<file path="config.mk">
export PLATFORM = ihp-sg13g2
export DESIGN_NAME = spec_reg_arbiter
export DESIGN_NICKNAME = d
export VERILOG_FILES = /design/src/rtl/spec_reg_arbiter_pkg.sv /design/src/rtl/spec_reg_arbiter_rr_grant3.sv /design/src/rtl/spec_reg_arbiter.sv
export SDC_FILE = /design/constraint.sdc
export NUM_CORES = 1
export LEC_CHECK = 0
export ABC_AREA = 1
export BUFFER_PORTS_ARGS = -buffer_cell sg13g2_buf_4
export CORE_AREA = 18 18 117 169
export DETAILED_ROUTE_END_ITERATION = 8
export DIE_AREA = 0 0 135 187
export GPL_ROUTABILITY_DRIVEN = 0
export SKIP_LAST_GASP = 1
export SLEW_MARGIN = 20
export SYNTH_ARGS = -nofsm -noshare
export SYNTH_HDL_FRONTEND = slang
export SYNTH_SLANG_ARGS = --single-unit
</file>
<file path="constraint.sdc">
create_clock -name clk -period 1.8 [get_ports clk]
set_clock_uncertainty 0.15 [all_clocks]
set_input_delay 0.36 -clock clk [delete_from_list [all_inputs] [get_ports clk]]
set_output_delay 0.36 -clock clk [all_outputs]
set_load 0.05 [all_outputs]
</file>
<file path="src/rtl/spec_reg_arbiter_pkg.sv">
// spec_reg_arbiter_pkg: register index constants, requester IDs and arbiter helpers
package spec_reg_arbiter_pkg;
    localparam int ZR   = 0;
    localparam int SP   = 4;
    localparam int LR   = 5;
    localparam int PC   = 6;
    localparam int CPSR = 7;

    typedef enum logic [1:0] {
        REQ_LNK  = 2'd0,
        REQ_STK  = 2'd1,
        REQ_USR  = 2'd2,
        REQ_NONE = 2'd3
    } req_id_e;

    function automatic req_id_e oh2id(input logic [2:0] oh);
        return oh[0] ? REQ_LNK : oh[1] ? REQ_STK : oh[2] ? REQ_USR : REQ_NONE;
    endfunction

    function automatic req_id_e rr_next(input req_id_e id);
        return id == REQ_LNK ? REQ_STK : id == REQ_STK ? REQ_USR : REQ_LNK;
    endfunction
endpackage

</file>
<file path="src/rtl/spec_reg_arbiter_rr_grant3.sv">
// rr_grant3: three-way round-robin grant, ptr_i names the highest-priority request
module rr_grant3 (
    input  logic [2:0] req_i,
    input  logic [1:0] ptr_i,
    output logic [2:0] gnt_o
);
    logic [2:0] rot;
    logic [2:0] g;

    // rotate so bit 0 is the priority holder, fixed-priority pick, rotate back
    always_comb begin
        rot   = ptr_i == 2'd1 ? {req_i[0], req_i[2], req_i[1]} :
                ptr_i == 2'd2 ? {req_i[1], req_i[0], req_i[2]} : req_i;
        g     = rot[0] ? 3'b001 : rot[1] ? 3'b010 : rot[2] ? 3'b100 : 3'b000;
        gnt_o = ptr_i == 2'd1 ? {g[1], g[0], g[2]} :
                ptr_i == 2'd2 ? {g[0], g[2], g[1]} : g;
    end
endmodule

</file>
<file path="src/rtl/spec_reg_arbiter.sv">
// spec_reg_arbiter: round-robin arbitration of three writers onto one special-register write port
module spec_reg_arbiter
    import spec_reg_arbiter_pkg::*;
#(
    parameter int DATA_W = 32,
    parameter int ADDR_W = 3
) (
    input  logic              clk,
    input  logic              rst,
    input  logic              stall,
    input  logic              lnk_valid,
    input  logic              stk_valid,
    input  logic              usr_valid,
    output logic              lnk_ready,
    output logic              stk_ready,
    output logic              usr_ready,
    input  logic [ADDR_W-1:0] lnk_addr,
    input  logic [ADDR_W-1:0] stk_addr,
    input  logic [ADDR_W-1:0] usr_addr,
    input  logic [DATA_W-1:0] lnk_data,
    input  logic [DATA_W-1:0] stk_data,
    input  logic [DATA_W-1:0] usr_data,
    output logic              wr_en,
    output logic [ADDR_W-1:0] wr_addr,
    output logic [DATA_W-1:0] wr_data,
    output logic              zr_drop,
    output logic [1:0]        last_grant
);
    logic [2:0]        req;
    logic [2:0]        gnt;
    logic              xfer;
    req_id_e           gid;
    logic [ADDR_W-1:0] sel_addr;
    logic [DATA_W-1:0] sel_data;
    req_id_e           ptr_q, ptr_d, last_q, last_d;
    logic              wr_en_q, wr_en_d, zr_drop_q, zr_drop_d;
    logic [ADDR_W-1:0] wr_addr_q, wr_addr_d;
    logic [DATA_W-1:0] wr_data_q, wr_data_d;

    assign req = (rst || stall) ? 3'b000 : {usr_valid, stk_valid, lnk_valid};

    rr_grant3 u_rr (
        .req_i (req),
        .ptr_i (ptr_q),
        .gnt_o (gnt)
    );

    assign {usr_ready, stk_ready, lnk_ready} = gnt;
    assign xfer       = |gnt;
    assign gid        = oh2id(gnt);
    assign sel_addr   = gnt[1] ? stk_addr : gnt[2] ? usr_addr : lnk_addr;
    assign sel_data   = gnt[1] ? stk_data : gnt[2] ? usr_data : lnk_data;
    assign wr_en      = wr_en_q;
    assign wr_addr    = wr_addr_q;
    assign wr_data    = wr_data_q;
    assign zr_drop    = zr_drop_q;
    assign last_grant = last_q;

    // next state: writes to the zero register are dropped but still rotate priority
    always_comb begin
        ptr_d     = xfer ? rr_next(gid) : ptr_q;
        wr_en_d   = xfer && sel_addr != ADDR_W'(ZR);
        zr_drop_d = xfer && sel_addr == ADDR_W'(ZR);
        wr_addr_d = wr_en_d ? sel_addr : wr_addr_q;
        wr_data_d = wr_en_d ? sel_data : wr_data_q;
        last_d    = xfer ? gid : last_q;
    end

    // state registers; reset gives link first priority and clears the write port
    always_ff @(posedge clk) begin
        if (rst) begin
            ptr_q     <= REQ_LNK;
            wr_en_q   <= 1'b0;
            zr_drop_q <= 1'b0;
            wr_addr_q <= '0;
            wr_data_q <= '0;
            last_q    <= REQ_NONE;
        end else begin
            ptr_q     <= ptr_d;
            wr_en_q   <= wr_en_d;
            zr_drop_q <= zr_drop_d;
            wr_addr_q <= wr_addr_d;
            wr_data_q <= wr_data_d;
            last_q    <= last_d;
        end
    end
endmodule

</file>
Word level (Yosys, flattened, before mapping)
Cells that the tools add are included.
{"block": "word_totals", "ff_bits": 41, "latch_bits": 0, "mem_bits_rw": 0, "rom_bits": 0, "in_bits": 111, "output_inout_bits": 42, "wordCells": 33, "memories": 0}
{"block": "classes", "addsub": 0, "mul": 0, "n_div": 0, "order_cmp": 0, "n_eq_ne": 3, "n_shift": 0, "mux": 17, "bitwise": 0, "reduce_logical": 7}
{"op": "two-way mux 32 bit", "count": 2}
{"op": "two-way mux 3 bit", "count": 10}
{"op": "two-way mux 2 bit", "count": 4}
{"op": "equality test 2 x 1 -> 1 bit, second input constant", "count": 2}
{"op": "zero test 3 bit", "count": 1}
{"op": "nonzero test 3 bit", "count": 1}
{"op": "OR reduction 3 bit", "count": 1}
{"op": "equality test 2 bit, second input constant", "count": 1}
{"op": "logical AND 1 bit", "count": 2}
{"op": "zero test 2 bit", "count": 1}
{"op": "logical OR 1 bit", "count": 1}
{"op": "two-way mux 1 bit", "count": 1}

Longest topological paths before layout
Gate-level depths: netlist of run 1.
{"block": "logic_depth", "word_depth": 15, "ltp_mapped": 20, "ltp_nobuf": 17}

By module
From an unflattened synthesis of run 1, not the netlist that was laid out.
{"block": "hier_totals", "cells_unflattened": 453, "hier_area_um2": 5673.6}
{"module": "spec_reg_arbiter", "n_inst": 1, "cells_each": 414, "area_each_um2": 5354.3, "seq_area_each_um2": 2008.5}
{"module": "rr_grant3", "n_inst": 1, "cells_each": 39, "area_each_um2": 319.3, "seq_area_each_um2": 0.0}

Worst setup path before layout of run 1
Ideal clock, no wire load.
{"block": "synth_timing", "path_kind": "input-to-reg", "from": "input port rst", "to": "register wr_data_q[14], in the netlist wr_data[14]", "setup_time_ns": 0.121, "arrival_time_ns": 1.942, "required_ns": 1.529, "path_slack_ns": -0.412, "path_stages": 15, "path_buffers": 3, "path_cell_list": "buf_8 nor3_1 nand2_1 nor2b_1 inv_1 nand2_1 o21ai_1 nor2_1 nand2_1 buf_4 nand2_2 inv_4 buf_4 nor2_1 nor2_1"}
{"block": "synth_between", "word_cells_on_any_way": 16, "classes_between": "12 x mux; 4 x reduce/logical"}
{"item": "from (decl)", "line": "spec_reg_arbiter.sv:9", "text": "input logic rst,"}
{"item": "logical OR 1 bit (*)", "line": "spec_reg_arbiter.sv:40", "text": "assign req = (rst || stall) ? 3'b000 : {usr_valid, stk_valid, lnk_valid};"}
{"item": "two-way mux 3 bit (*)", "line": "spec_reg_arbiter.sv:40"}
{"item": "two-way mux 3 bit", "line": "spec_reg_arbiter_rr_grant3.sv:13", "text": "ptr_i == 2'd2 ? {req_i[1], req_i[0], req_i[2]} : req_i;"}
{"item": "two-way mux 3 bit (*)", "line": "spec_reg_arbiter_rr_grant3.sv:12", "text": "rot = ptr_i == 2'd1 ? {req_i[0], req_i[2], req_i[1]} :"}
{"item": "two-way mux 3 bit", "line": "spec_reg_arbiter_rr_grant3.sv:14", "text": "g = rot[0] ? 3'b001 : rot[1] ? 3'b010 : rot[2] ? 3'b100 : 3'b000;"}
{"item": "two-way mux 3 bit (*)", "line": "spec_reg_arbiter_rr_grant3.sv:14"}
{"item": "two-way mux 3 bit (on tied branches)", "line": "spec_reg_arbiter_rr_grant3.sv:16, spec_reg_arbiter_rr_grant3.sv:14"}
{"item": "two-way mux 3 bit (*)", "line": "spec_reg_arbiter_rr_grant3.sv:15", "text": "gnt_o = ptr_i == 2'd1 ? {g[1], g[0], g[2]} :"}
{"item": "net lnk_ready", "line": "spec_reg_arbiter.sv:14", "text": "output logic lnk_ready,"}
{"item": "OR reduction 3 bit (*)", "line": "spec_reg_arbiter.sv:49", "text": "assign xfer = |gnt;"}
{"item": "logical AND 1 bit (*)", "line": "spec_reg_arbiter.sv:62", "text": "wr_en_d = xfer && sel_addr != ADDR_W'(ZR);"}
{"item": "to (signal assigned)", "line": "spec_reg_arbiter.sv:83", "text": "wr_data_q <= wr_data_d;"}
{"item": "to (decl)", "line": "spec_reg_arbiter.sv:38", "text": "logic [DATA_W-1:0] wr_data_q, wr_data_d;"}
Mark *: on every way through the listed nets, which the timed path passes. The rest lies on a longest branch.
A chain may end at the register's enable or synchronous reset.

Worst setup path in the final report of run 1
{"block": "layout_timing", "from": "register ptr_q[1]", "to": "output port lnk_ready"}
{"block": "layout_between", "elab_chain_len": 7, "word_cells_on_any_way": 9, "classes_between": "2 x eq/ne; 7 x mux"}
{"item": "from (decl)", "line": "spec_reg_arbiter.sv:35", "text": "req_id_e ptr_q, ptr_d, last_q, last_d;"}
{"item": "from (signal assigned)", "line": "spec_reg_arbiter.sv:79", "text": "ptr_q <= ptr_d;"}
{"item": "equality test 2 bit", "line": "spec_reg_arbiter_rr_grant3.sv:13, spec_reg_arbiter_rr_grant3.sv:16"}
{"item": "two-way mux 3 bit", "line": "spec_reg_arbiter_rr_grant3.sv:13"}
{"item": "two-way mux 3 bit", "line": "spec_reg_arbiter_rr_grant3.sv:12"}
{"item": "two-way mux 3 bit (2 in a row)", "line": "spec_reg_arbiter_rr_grant3.sv:14"}
{"item": "two-way mux 3 bit (on tied branches)", "line": "spec_reg_arbiter_rr_grant3.sv:16, spec_reg_arbiter_rr_grant3.sv:14"}
{"item": "two-way mux 3 bit (*)", "line": "spec_reg_arbiter_rr_grant3.sv:15"}
{"item": "to (decl)", "line": "spec_reg_arbiter.sv:14"}
Every way passes the cells marked *; elsewhere a longest branch is shown, timed or not.

==> results of run 1 <==
==> registers in the layout, indices dropped and copies added, names as in the netlist <==
| name | count |
|---|---|
| zr_drop | 1 |
| last_grant | 2 |
| wr_addr | 3 |
| wr_data | 32 |
| wr_en | 1 |
| ptr_q | 2 |
==> per-layer routing <==
layer | up-vias | global-route usage
Metal1 | 1915 | -
Metal2 | 1458 | 0.247
Metal3 | 88 | 0.106
Metal4 | 0 | 0.00112
Metal5 | - | 0
==> power groups by stage <==
stage / Sequential, mW / Combinational, mW / Clock, mW
global placement: 1.58 / 1.54 / 0
detailed placement: 1.58 / 1.56 / 0
CTS: 1.58 / 1.73 / 0.649
finish: 1.57 / 1.84 / 0.629
floorplan: 1.87 / 0.599 / 0
global route: 1.59 / 1.98 / 0.686
==> kinds of logic after synthesis <==
| group | Yosys count | synth area share |
|---|---|---|
| AO/OA/AOI/OAI | 104 | 0.184 |
| other | 1 | 0.00142 |
| AND/OR/NAND/NOR | 193 | 0.308 |
| XOR/XNOR | 2 | 0.00566 |
| buffers and inverters | 76 | 0.109 |
| flip-flops | 41 | 0.392 |
==> worst reg2reg max path: stages, from the launching register on <==
cell and delay, ns:
dfrbpq_2 0.22, xor2_1 0.16, nor2_2 0.06, inv_2 0.03, nand3_1 0.10, inv_2 0.06
nand2_2 0.06, nand2_2 0.05, buf_1 0.08, nand3_1 0.09, nand3_1 0.06, nand2_1 0.07
nand3_1 0.06, buf_4 0.11, nand2_2 0.10, inv_8 0.08, buf_16 0.10, nor2_2 0.03
nor2_1 0.06
==> cell type report <==
class	instances	area, um^2	area share
tie cells	41	298	0.0319
flip-flops and latches	41	2010	0.216
repair buffers	261	3750	0.403
clock buffers	9	212	0.0228
inverters	47	305	0.0327
clock inverters	7	38.1	0.00409
multi-input cells	299	2700	0.290
==> worst max path at each step <==
stage	startpoint	to	slack (ns)	depth (start not counted)
CTS	ptr_q[1]$_SDFFE_PP0P_	wr_data[28]$_SDFFE_PP0P_	-0.03	18
finish	ptr_q[1]$_SDFFE_PP0P_	lnk_ready	-0.08	11
floorplan	rst	wr_data[13]$_SDFFE_PP0P_	-0.35	16
detailed placement	rst	wr_data[16]$_SDFFE_PP0P_	-0.37	18
global route	ptr_q[1]$_SDFFE_PP0P_	wr_data[28]$_SDFFE_PP0P_	-0.23	18
global placement	stall	wr_data[25]$_SDFFE_PP0P_	-0.30	18
==> synthesized netlist by cell type <==
| library cell | n |
|---|---|
| a21oi_1 | 70 |
| nor2_1 | 59 |
| nand2_1 | 58 |
| nand3_1 | 45 |
| inv_1 | 43 |
| dfrbpq_1 | 41 |
| o21ai_1 | 34 |
| buf_1 | 16 |
| nor2_2 | 13 |
| buf_2 | 7 |
| nand2b_1 | 6 |
| nor3_1 | 4 |
| buf_4 | 3 |
| buf_8 | 3 |
| inv_2 | 3 |
| nand2_2 | 3 |
| nor2b_1 | 2 |
| and2_1 | 1 |
| inv_4 | 1 |
| nand4_1 | 1 |
| nor3_2 | 1 |
| tiehi | 1 |
| xnor2_1 | 1 |
| xor2_1 | 1 |
==> what timing repair did <==
action,4_1_cts,5_1_grt
gates resized for setup,54,39
pin swaps,20,23
endpoints found under the setup margin,42,42
setup buffers,21,7
==> per-stage QoR <==
stage               setup slack (ns)  instance area [um^2]  total power [mW]
finish                       -0.0797                  9320              4.04
global route                  -0.229                  9320              4.26
CTS                          -0.0329                  8980              3.96
detailed placement            -0.372                  8220              3.14
global placement              -0.298                  8220              3.11
floorplan                     -0.353                  5510              2.47
==> key figures, run 1 <==
Worst setup path
  – Reg2reg end: wr_data[9]$_SDFFE_PP0P_
  – Worst path cell trace: xor2_1 -> nor2_2 -> inv_2 -> nand3_1 -> inv_2 -> nand2_2 -> buf_1 -> buf_1 -> o21ai_1 -> buf_2 -> buf_8
  – R2r startpoint: ptr_q[1]$_SDFFE_PP0P_
  – Crit path launch type: flip-flop
  – Worst path slowest cell: dfrbpq_2
  – Path depth of the worst reg2reg path: 18
  – Buf+Inv Stages, Crit Path: 6
  – CP required: around 1.3 ns
  – Register-to-register setup slack: -0.07 ns
  – CP endpoint kind: primary output
  – Critical path peak fanout: 5
  – Delay-heaviest family, CP: buffers and inverters
  – CP arrival: 1.37 ns
  – Crit Path Class: flip-flop to primary output
  – Max stage delay on crit path: about 0.22 ns

Yosys
  – Post-synthesis cell area: 0.00513 mm^2
  – Register area share after synthesis: 0.392
  – Post-synth top area cell: dfrbpq_1
  – Largest cells by area after synthesis: dfrbpq_1, a21oi_1, nor2_1
  – Yosys Warn Count: 1
  – Seq cells post-synth: approximately 40
  – Synth top area share: 0.392
  – Synth unique cells: 24
  – Syn Inst Count: roughly 420
  – Syn Area/Cell: roughly 12 um^2

Outcome
  – Status: finished, violations left
  – Failing checks: setup timing

Die
  – Tap cells: 0
  – Row count: 39
  – Core area: between 0.01 and 0.015 mm^2
  – Die Y: roughly 190 um
  – DIE WIDTH: between 100 and 150 um
  – Initial Utilization: 0.353
  – IO Pins: between 150 and 200
  – Area of the die: about 0.025 mm^2

Clocking
  – H-tree Lvls: 3
  – Clock Path Buffers: 2
  – TritonCTS Buffers: 9
  – Worst skew pair latency: roughly 0.18 ns
  – Reg clk slew, reported paths: around 0.030 ns
  – # hold bufs at CTS: 0
  – # clock sinks: 41
  – CTS tree: built
  – CTS root buf: buf_8

Pwr
  – Share of power burned in combinational logic: 0.455
  – Switching power: ~1.3 mW
  – Power per cell area: 434 mW/mm^2
  – Power Internal: 2.77 mW
  – Reg power frac: 0.390
  – Leakage Power: approximately 410 nW
  – Switching Share: 0.314
  – Worst IR Drop VDD: about 6.5 mV
  – Clock power frac: 0.156

STA
  – Least-Margin Pin Slew: about 0.17 ns
  – Final Cycle Share: 1.04
  – Worst slew margin: 0.934
  – Final slew viol count: 0
  – RSZ-0062 raised after global routing: true
  – Post-route minimum period: between 1.5 and 2 ns
  – Worst hold slack: roughly 0.15 ns
  – Endpoints failing setup: 37
  – Peak Freq: between 0.5 and 0.6 GHz
  – Final worst slack: -0.0797 ns
  – Final hold vios: 0
  – Setup TNS: -1.83 ns
  – Max-fanout violation count: 0

Final layout
  – Antenna diodes: 0
  – Area Overhead vs Synth: 81.8%
  – Most frequent cells in the layout: buf_4, a21oi_1, buf_1
  – Share of layout cells above drive strength 1: 0.389
  – Finished Core Util: 0.643
  – Fillers: approximately 800
  – Finished Layout Cells: 705
  – Most common cell after layout, fill and taps aside: buf_4
  – Final #Nets: approximately 810

Drt
  – Metal3 routed wirelength: about 5200 um
  – DRT Metal2 WL: ~9500 um
  – Total Wirelength: about 15,000 um
  – Antenna viol nets, final: 0
  – WL/cell: about 22 um
  – DR vias/cell: ~4.9
  – DRT Pass-1 Iters: 4
  – Initial detailed-routing violation count: 210
  – Uppermost routed layer: Metal4
  – WL Metal4: about 570 um
  – Vias: 3,461
  – DR DRC count: 0

Global route
  – GR Util All Layers: 0.0841
  – First-pass GRT wire length: 23,300 um
  – Pin count of the biggest net entering global routing: 9
  – Vias in the first global route: 3,451
  – Antenna violations before repair: 0
  – GRT Residual Overflow: 0

Min path
  – Min-Delay Endpoint: wr_data[31]$_SDFFE_PP0P_
  – HP Class: flip-flop to flip-flop
  – Hold path depth: 2
  – Worst Min Path Start: wr_data[31]$_SDFFE_PP0P_

Placement
  – Port bufs: 152
  – HPWL after detailed placement: approximately 13,000 um
  – Placed cell count: approximately 660

Job
  – Max-Cap Viols: 0
Power figures use the tool's default switching activity.
==> run 2: changes to the inputs <==
==> constraint.sdc (replaced) <==
create_clock -name clk -period 2.35 [get_ports clk]
set_clock_uncertainty 0.15 [all_clocks]
set_input_delay 0.47 -clock clk [delete_from_list [all_inputs] [get_ports clk]]
set_output_delay 0.47 -clock clk [all_outputs]
set_load 0.05 [all_outputs]
==> run 2 against run 1 <==
  * Critical path type is now input port to flip-flop
  * Final cell count decreased by 8.5%
  * Critical endpoint is now wr_data[2]$_SDFFE_PP0P_
  * Wire length decreased by 5.0%
  * Sequential cell count unchanged
  * Setup slack improved by 0.29 ns
  * The flow now finishes without violations
  * Design area decreased by 15%
  * Combinational power decreased by 43%
  * Non-clock buffer count decreased by 60
  * Register-to-register slack improved by 0.29 ns
  * Largest cell class unchanged
  * Global-route usage decreased by 0.25 points
  * Hold slack improved by 0.0078 ns
==> key figures, run 2 (synthesis results as in run 1) <==
Drt
  – DR DRC count: 0 (unchanged)
  – Total Wirelength: 14,500 um (was 15,300 um)
  – Vias: 3,234 (was 3,461)
  – Metal3 routed wirelength: 5640 um (was 5240 um)
  – Uppermost routed layer: Metal4 (unchanged)
  – Antenna viol nets, final: 0 (unchanged)
  – DRT Metal2 WL: 8510 um (was 9480 um)
  – Initial detailed-routing violation count: 173 (was 210)
  – WL/cell: 22.5 um (was 21.7 um)
  – WL Metal4: 376 um (was 570 um)
  – DRT Pass-1 Iters: 4 (unchanged)
  – DR vias/cell: 5.01 (was 4.91)

Placement
  – HPWL after detailed placement: 12,700 um (was 12,900 um)
  – Placed cell count: 629 (was 661)
  – Port bufs: 152 (unchanged)

Pwr
  – Worst IR Drop VDD: 4.90 mV (was 6.47 mV)
  – Power per cell area: 344 mW/mm^2 (was 434 mW/mm^2)
  – Leakage Power: 458 nW (was 406 nW)

Final layout
  – Share of layout cells above drive strength 1: 0.285 (was 0.389)
  – Area occupied by multi-input gates: 0.00255 mm^2 (was 0.00270 mm^2)
  – Antenna diodes: 0 (unchanged)
  – Most frequent cells in the layout: buf_4, a21oi_1, nor2_1 (was buf_4, a21oi_1, buf_1)
  – Max reg flops: 32 (unchanged)
  – Finished Layout Cells: 645 (was 705)
  – Final #Nets: 751 (was 811)
  – Fillers: 892 (was 804)
  – Area Overhead vs Synth: 54.9% (was 81.8%)
  – FF/Latch Area: 0.00201 mm^2 (about the same)
  – Most common cell after layout, fill and taps aside: buf_4 (unchanged)

STA
  – Least-Margin Pin Slew: 0.218 ns (was 0.166 ns)
  – Endpoints failing setup: 0 (was 37)
  – Peak Freq: about 0.47 GHz
  – Final Cycle Share: 0.909
  – Worst slew margin: 0.913 (was 0.934)
  – Post-route minimum period: 2.14 ns
  – Final slew viol count: 0 (unchanged)
  – Final hold vios: 0 (unchanged)
  – Max-fanout violation count: 0 (unchanged)
  – Setup TNS: 0 ns (was -1.83 ns)
  – RSZ-0062 raised after global routing: false (was true)

Global route
  – GR Util All Layers: 0.0817 (was 0.0841)
  – Pin count of the biggest net entering global routing: 9 (unchanged)
  – Vias in the first global route: 3,391 (was 3,451)
  – Antenna violations before repair: 0 (unchanged)
  – First-pass GRT wire length: 22,500 um (was 23,300 um)
  – GRT Residual Overflow: 0 (unchanged)

Clocking
  – # clock sinks: 41 (unchanged)
  – Post-CTS Resized: 0 (was 54)
  – Clock Path Buffers: 2 (unchanged)
  – Postcts setup bufs: 0 (was 21)
  – Reg clk slew, reported paths: 0.03 ns (about the same)
  – Worst skew pair latency: 0.17 ns (was 0.18 ns)
  – # hold bufs at CTS: 0 (unchanged)
  – H-tree Lvls: 3 (unchanged)
  – CTS tree: built (unchanged)
  – CTS root buf: buf_8 (unchanged)
  – TritonCTS Buffers: 9 (unchanged)

Die
  – Die Y: 187 um (unchanged)
  – Row count: 39 (unchanged)
  – Area of the die: 0.0252 mm^2 (unchanged)
  – Core area: 0.0145 mm^2 (unchanged)
  – Initial Utilization: 0.353 (unchanged)
  – DIE WIDTH: 135 um (unchanged)
  – IO Pins: 153 (unchanged)
  – Tap cells: 0 (unchanged)

Worst setup path
  – Crit Path Class: input port to flip-flop (was flip-flop to primary output)
  – CP required: 2.24 ns (was 1.29 ns)
  – CP arrival: 2.03 ns (was 1.37 ns)
  – Critical path peak fanout: 8 (was 5)
  – Crit path launch type: input port (was flip-flop)
  – CP endpoint kind: flip-flop (was primary output)

Job
  – Max-Cap Viols: 0 (unchanged)

Outcome
  – Status: complete, no violations (was finished, violations left)

Min path
  – HP Class: flip-flop to flip-flop (unchanged)
## run 2: final cells by class
class	instances	area share
Clock buffer	9	0.0267
Clock inverter	7	0.00480
Inverter	47	0.0336
Multi-Input combinational cell	299	0.321
Sequential cell	41	0.253
Tie cell	41	0.0375
Timing Repair Buffer	201	0.323
## run 2: metal layers
layer	vias up	track usage
Metal5	-	0
Metal2	1383	0.225
Metal3	59	0.114
Metal4	0	0.00112
Metal1	1792	-
## run 2: power by group
part           internal (mW)  switching [mW]
combinational          0.416           0.639
clock                  0.290           0.186
sequential              1.14          0.0563
## run 2: path summary, 6_finish.rpt
check	from	endpoint	slack, ns	depth (start not counted)
setup / recovery	rst	wr_data[2]$_SDFFE_PP0P_	0.21	17
hold / removal	wr_data[7]$_SDFFE_PP0P_	wr_data[7]$_SDFFE_PP0P_	0.16	2
hold reg to reg	wr_data[7]$_SDFFE_PP0P_	wr_data[7]$_SDFFE_PP0P_	0.16	2
setup reg to reg	ptr_q[0]$_SDFFE_PP0P_	wr_data[2]$_SDFFE_PP0P_	0.22	16
## run 2: critical path, cell delays in order
cell and delay, ns:
buf_4 0.07, nor2_2 0.07, nand2_1 0.06, nor2_1 0.09, inv_1 0.06, nand3_1 0.07
inv_2 0.04, nand3_1 0.04, nand2_1 0.07, nor2_2 0.13, buf_1 0.21, nand2_1 0.11
buf_2 0.16, buf_1 0.16, nand3_1 0.08, nand2_1 0.05, nor2_1 0.08
## run 2: stage by stage
step                      power [mW]  instance area (um^2)  hold slack, ns   util  setup WS [ns]
after floorplan                 1.86                  5420           0.185      -         0.0277
after detailed placement        2.28                  7690           0.151  0.530         0.0336
after CTS                       2.76                  7940           0.161  0.547          0.210
after global routing            2.89                  7940           0.173  0.547         0.0117
after global placement          2.26                  7690           0.144  0.530          0.128
final                           2.73                  7940           0.158  0.547          0.213
==> run 3: changes to the inputs <==
==> constraint.sdc (replaced) <==
create_clock -name clk -period 2.35 [get_ports clk]
set_clock_uncertainty 0.15 [all_clocks]
set_input_delay 0.47 -clock clk [delete_from_list [all_inputs] [get_ports clk]]
set_output_delay 0.47 -clock clk [all_outputs]
set_load 0.01 [all_outputs]
==> run 3 against run 2 <==
  * Clock-buffer cell count unchanged
  * Setup slack worse by 0.046 ns
  * Sequential share of layout area about the same
  * Maximum frequency down 2.1%
  * Sequential power about the same
  * Sequential cell count unchanged
  * Clock power about the same
  * Critical path depth down 4
  * Largest power group unchanged
==> key figures, run 3 (synthesis results as in run 1) <==
STA
  – Peak Freq: 0.458 GHz (was 0.468 GHz)
  – Worst slew margin: 0.923 (was 0.913)
  – RSZ-0062 raised after global routing: false (unchanged)
  – Worst hold slack: 0.152 ns (was 0.158 ns)
  – Post-route minimum period: 2.18 ns (was 2.14 ns)
  – Setup TNS: 0 ns (unchanged)
  – Least-Margin Pin Slew: 0.193 ns (was 0.218 ns)
  – Final slew viol count: 0 (unchanged)
  – Final Cycle Share: 0.929 (was 0.909)
  – Max-fanout violation count: 0 (unchanged)
  – Endpoints failing setup: 0 (unchanged)
  – Final hold vios: 0 (unchanged)

Final layout
  – Share of layout cells above drive strength 1: 0.290 (was 0.285)
  – Area Overhead vs Synth: 55.0% (was 54.9%)
  – Antenna diodes: 0 (unchanged)
  – Most frequent cells in the layout: buf_4, a21oi_1, nor2_1 (unchanged)
  – Fillers: 891 (was 892)
  – FF/Latch Area: 0.00201 mm^2 (unchanged)
  – Area occupied by multi-input gates: 0.00255 mm^2 (unchanged)
  – Max reg flops: 32 (unchanged)
  – Most common cell after layout, fill and taps aside: buf_4 (unchanged)
  – Final #Nets: 751 (unchanged)

Placement
  – HPWL after detailed placement: 12,800 um (was 12,700 um)
  – Port bufs: 152 (unchanged)

Clocking
  – Postcts setup bufs: 0 (unchanged)
  – # hold bufs at CTS: 0 (unchanged)
  – Post-CTS Resized: 0 (unchanged)
  – Clock Path Buffers: 2 (unchanged)
  – # clock sinks: 41 (unchanged)
  – CTS tree: built (unchanged)
  – Worst skew pair latency: 0.17 ns (about the same)
  – CTS root buf: buf_8 (unchanged)
  – TritonCTS Buffers: 9 (unchanged)
  – H-tree Lvls: 3 (unchanged)
  – Reg clk slew, reported paths: 0.03 ns (about the same)

Die
  – Area of the die: 0.0252 mm^2 (unchanged)
  – DIE WIDTH: 135 um (unchanged)
  – IO Pins: 153 (unchanged)
  – Core area: 0.0145 mm^2 (unchanged)
  – Die Y: 187 um (unchanged)
  – Row count: 39 (unchanged)
  – Tap cells: 0 (unchanged)
  – Initial Utilization: 0.353 (unchanged)

Drt
  – Antenna viol nets, final: 0 (unchanged)
  – Total Wirelength: 14,600 um (was 14,500 um)
  – DR DRC count: 0 (unchanged)
  – DRT Pass-1 Iters: 4 (unchanged)
  – DR vias/cell: 5.01 (about the same)
  – Initial detailed-routing violation count: 159 (was 173)
  – Vias: 3,233 (was 3,234)
  – WL/cell: 22.6 um (was 22.5 um)

Global route
  – First-pass GRT wire length: 22,200 um (was 22,500 um)
  – Pin count of the biggest net entering global routing: 9 (unchanged)
  – Antenna violations before repair: 0 (unchanged)
  – GRT Residual Overflow: 0 (unchanged)
  – Vias in the first global route: 3,326 (was 3,391)
  – GR Util All Layers: 0.0805 (was 0.0817)

Worst setup path
  – CP arrival: 1.56 ns (was 2.03 ns)
  – Crit path launch type: input port (unchanged)
  – Crit Path Class: input port to primary output (was input port to flip-flop)
  – CP required: 1.73 ns (was 2.24 ns)
  – Critical path peak fanout: 7 (was 8)
  – CP endpoint kind: primary output (was flip-flop)

Pwr
  – Leakage Power: 458 nW (about the same)
  – Worst IR Drop VDD: 8.30 mV (was 4.90 mV)
  – Power per cell area: 317 mW/mm^2 (was 344 mW/mm^2)

Outcome
  – Status: complete, no violations (unchanged)

Min path
  – HP Class: flip-flop to flip-flop (unchanged)

Job
  – Max-Cap Viols: 0 (unchanged)
[run 3: cell type report]
| type | count | area share |
|---|---|---|
| sequential | 41 | 0.253 |
| clock buffer | 9 | 0.0267 |
| tie | 41 | 0.0375 |
| inverter | 47 | 0.0336 |
| clock inverter | 7 | 0.00480 |
| timing repair buffer | 201 | 0.324 |
| multi-input combinational | 299 | 0.321 |
[run 3: stage by stage]
step	cell area [um^2]	total power [mW]	utilization	std cells	setup WS (ns)
2_1_floorplan	5420	1.65	-	457	0.359
3_3_place_gp	7690	2.04	0.530	629	0.121
3_5_place_dp	7690	2.06	0.530	629	0.0543
4_1_cts	7940	2.55	0.548	645	0.161
5_1_grt	7940	2.67	0.548	645	0.00110
6_report	7940	2.52	0.548	645	0.166
[run 3: report_power, final]
| part | internal [mW] | switching (mW) | total [mW] |
|---|---|---|---|
| clock | 0.290 | 0.190 | 0.480 |
| combinational | 0.412 | 0.427 | 0.840 |
| sequential | 1.14 | 0.0568 | 1.20 |
| total | 1.85 | 0.674 | 2.52 |
[run 3: worst max-delay path, stage by stage]
cell and delay (ns):
buf_4 0.06, inv_1 0.04, nor3_2 0.12, nand2_1 0.07, nand2_1 0.05, nor2b_1 0.06, inv_1 0.06, nand3_1 0.10
nand2_1 0.06, nor2_2 0.07, inv_2 0.08, buf_1 0.18, buf_4 0.15
[run 3: final timing paths]
check                                              from                  endpoint  slack (ns)  cells after the start
worst max-delay path                          usr_valid                 stk_ready        0.17                     13
worst min-delay path            wr_addr[0]$_SDFFE_PP0P_   wr_addr[0]$_SDFFE_PP0P_        0.15                      2
worst max register to register    ptr_q[0]$_SDFFE_PP0P_  wr_data[28]$_SDFFE_PP0P_        0.24                     18
worst min register to register  wr_addr[0]$_SDFFE_PP0P_   wr_addr[0]$_SDFFE_PP0P_        0.15                      2
[run 3: metal layers]
metal   share of wire  up-vias  track usage  wire length (um)
Metal5        0.00048        -            0                 7
Metal4          0.019        3            0               281
Metal3           0.39       62        0.112              5720
Metal2           0.59     1374        0.223              8600
Metal1              -     1794            -                 -
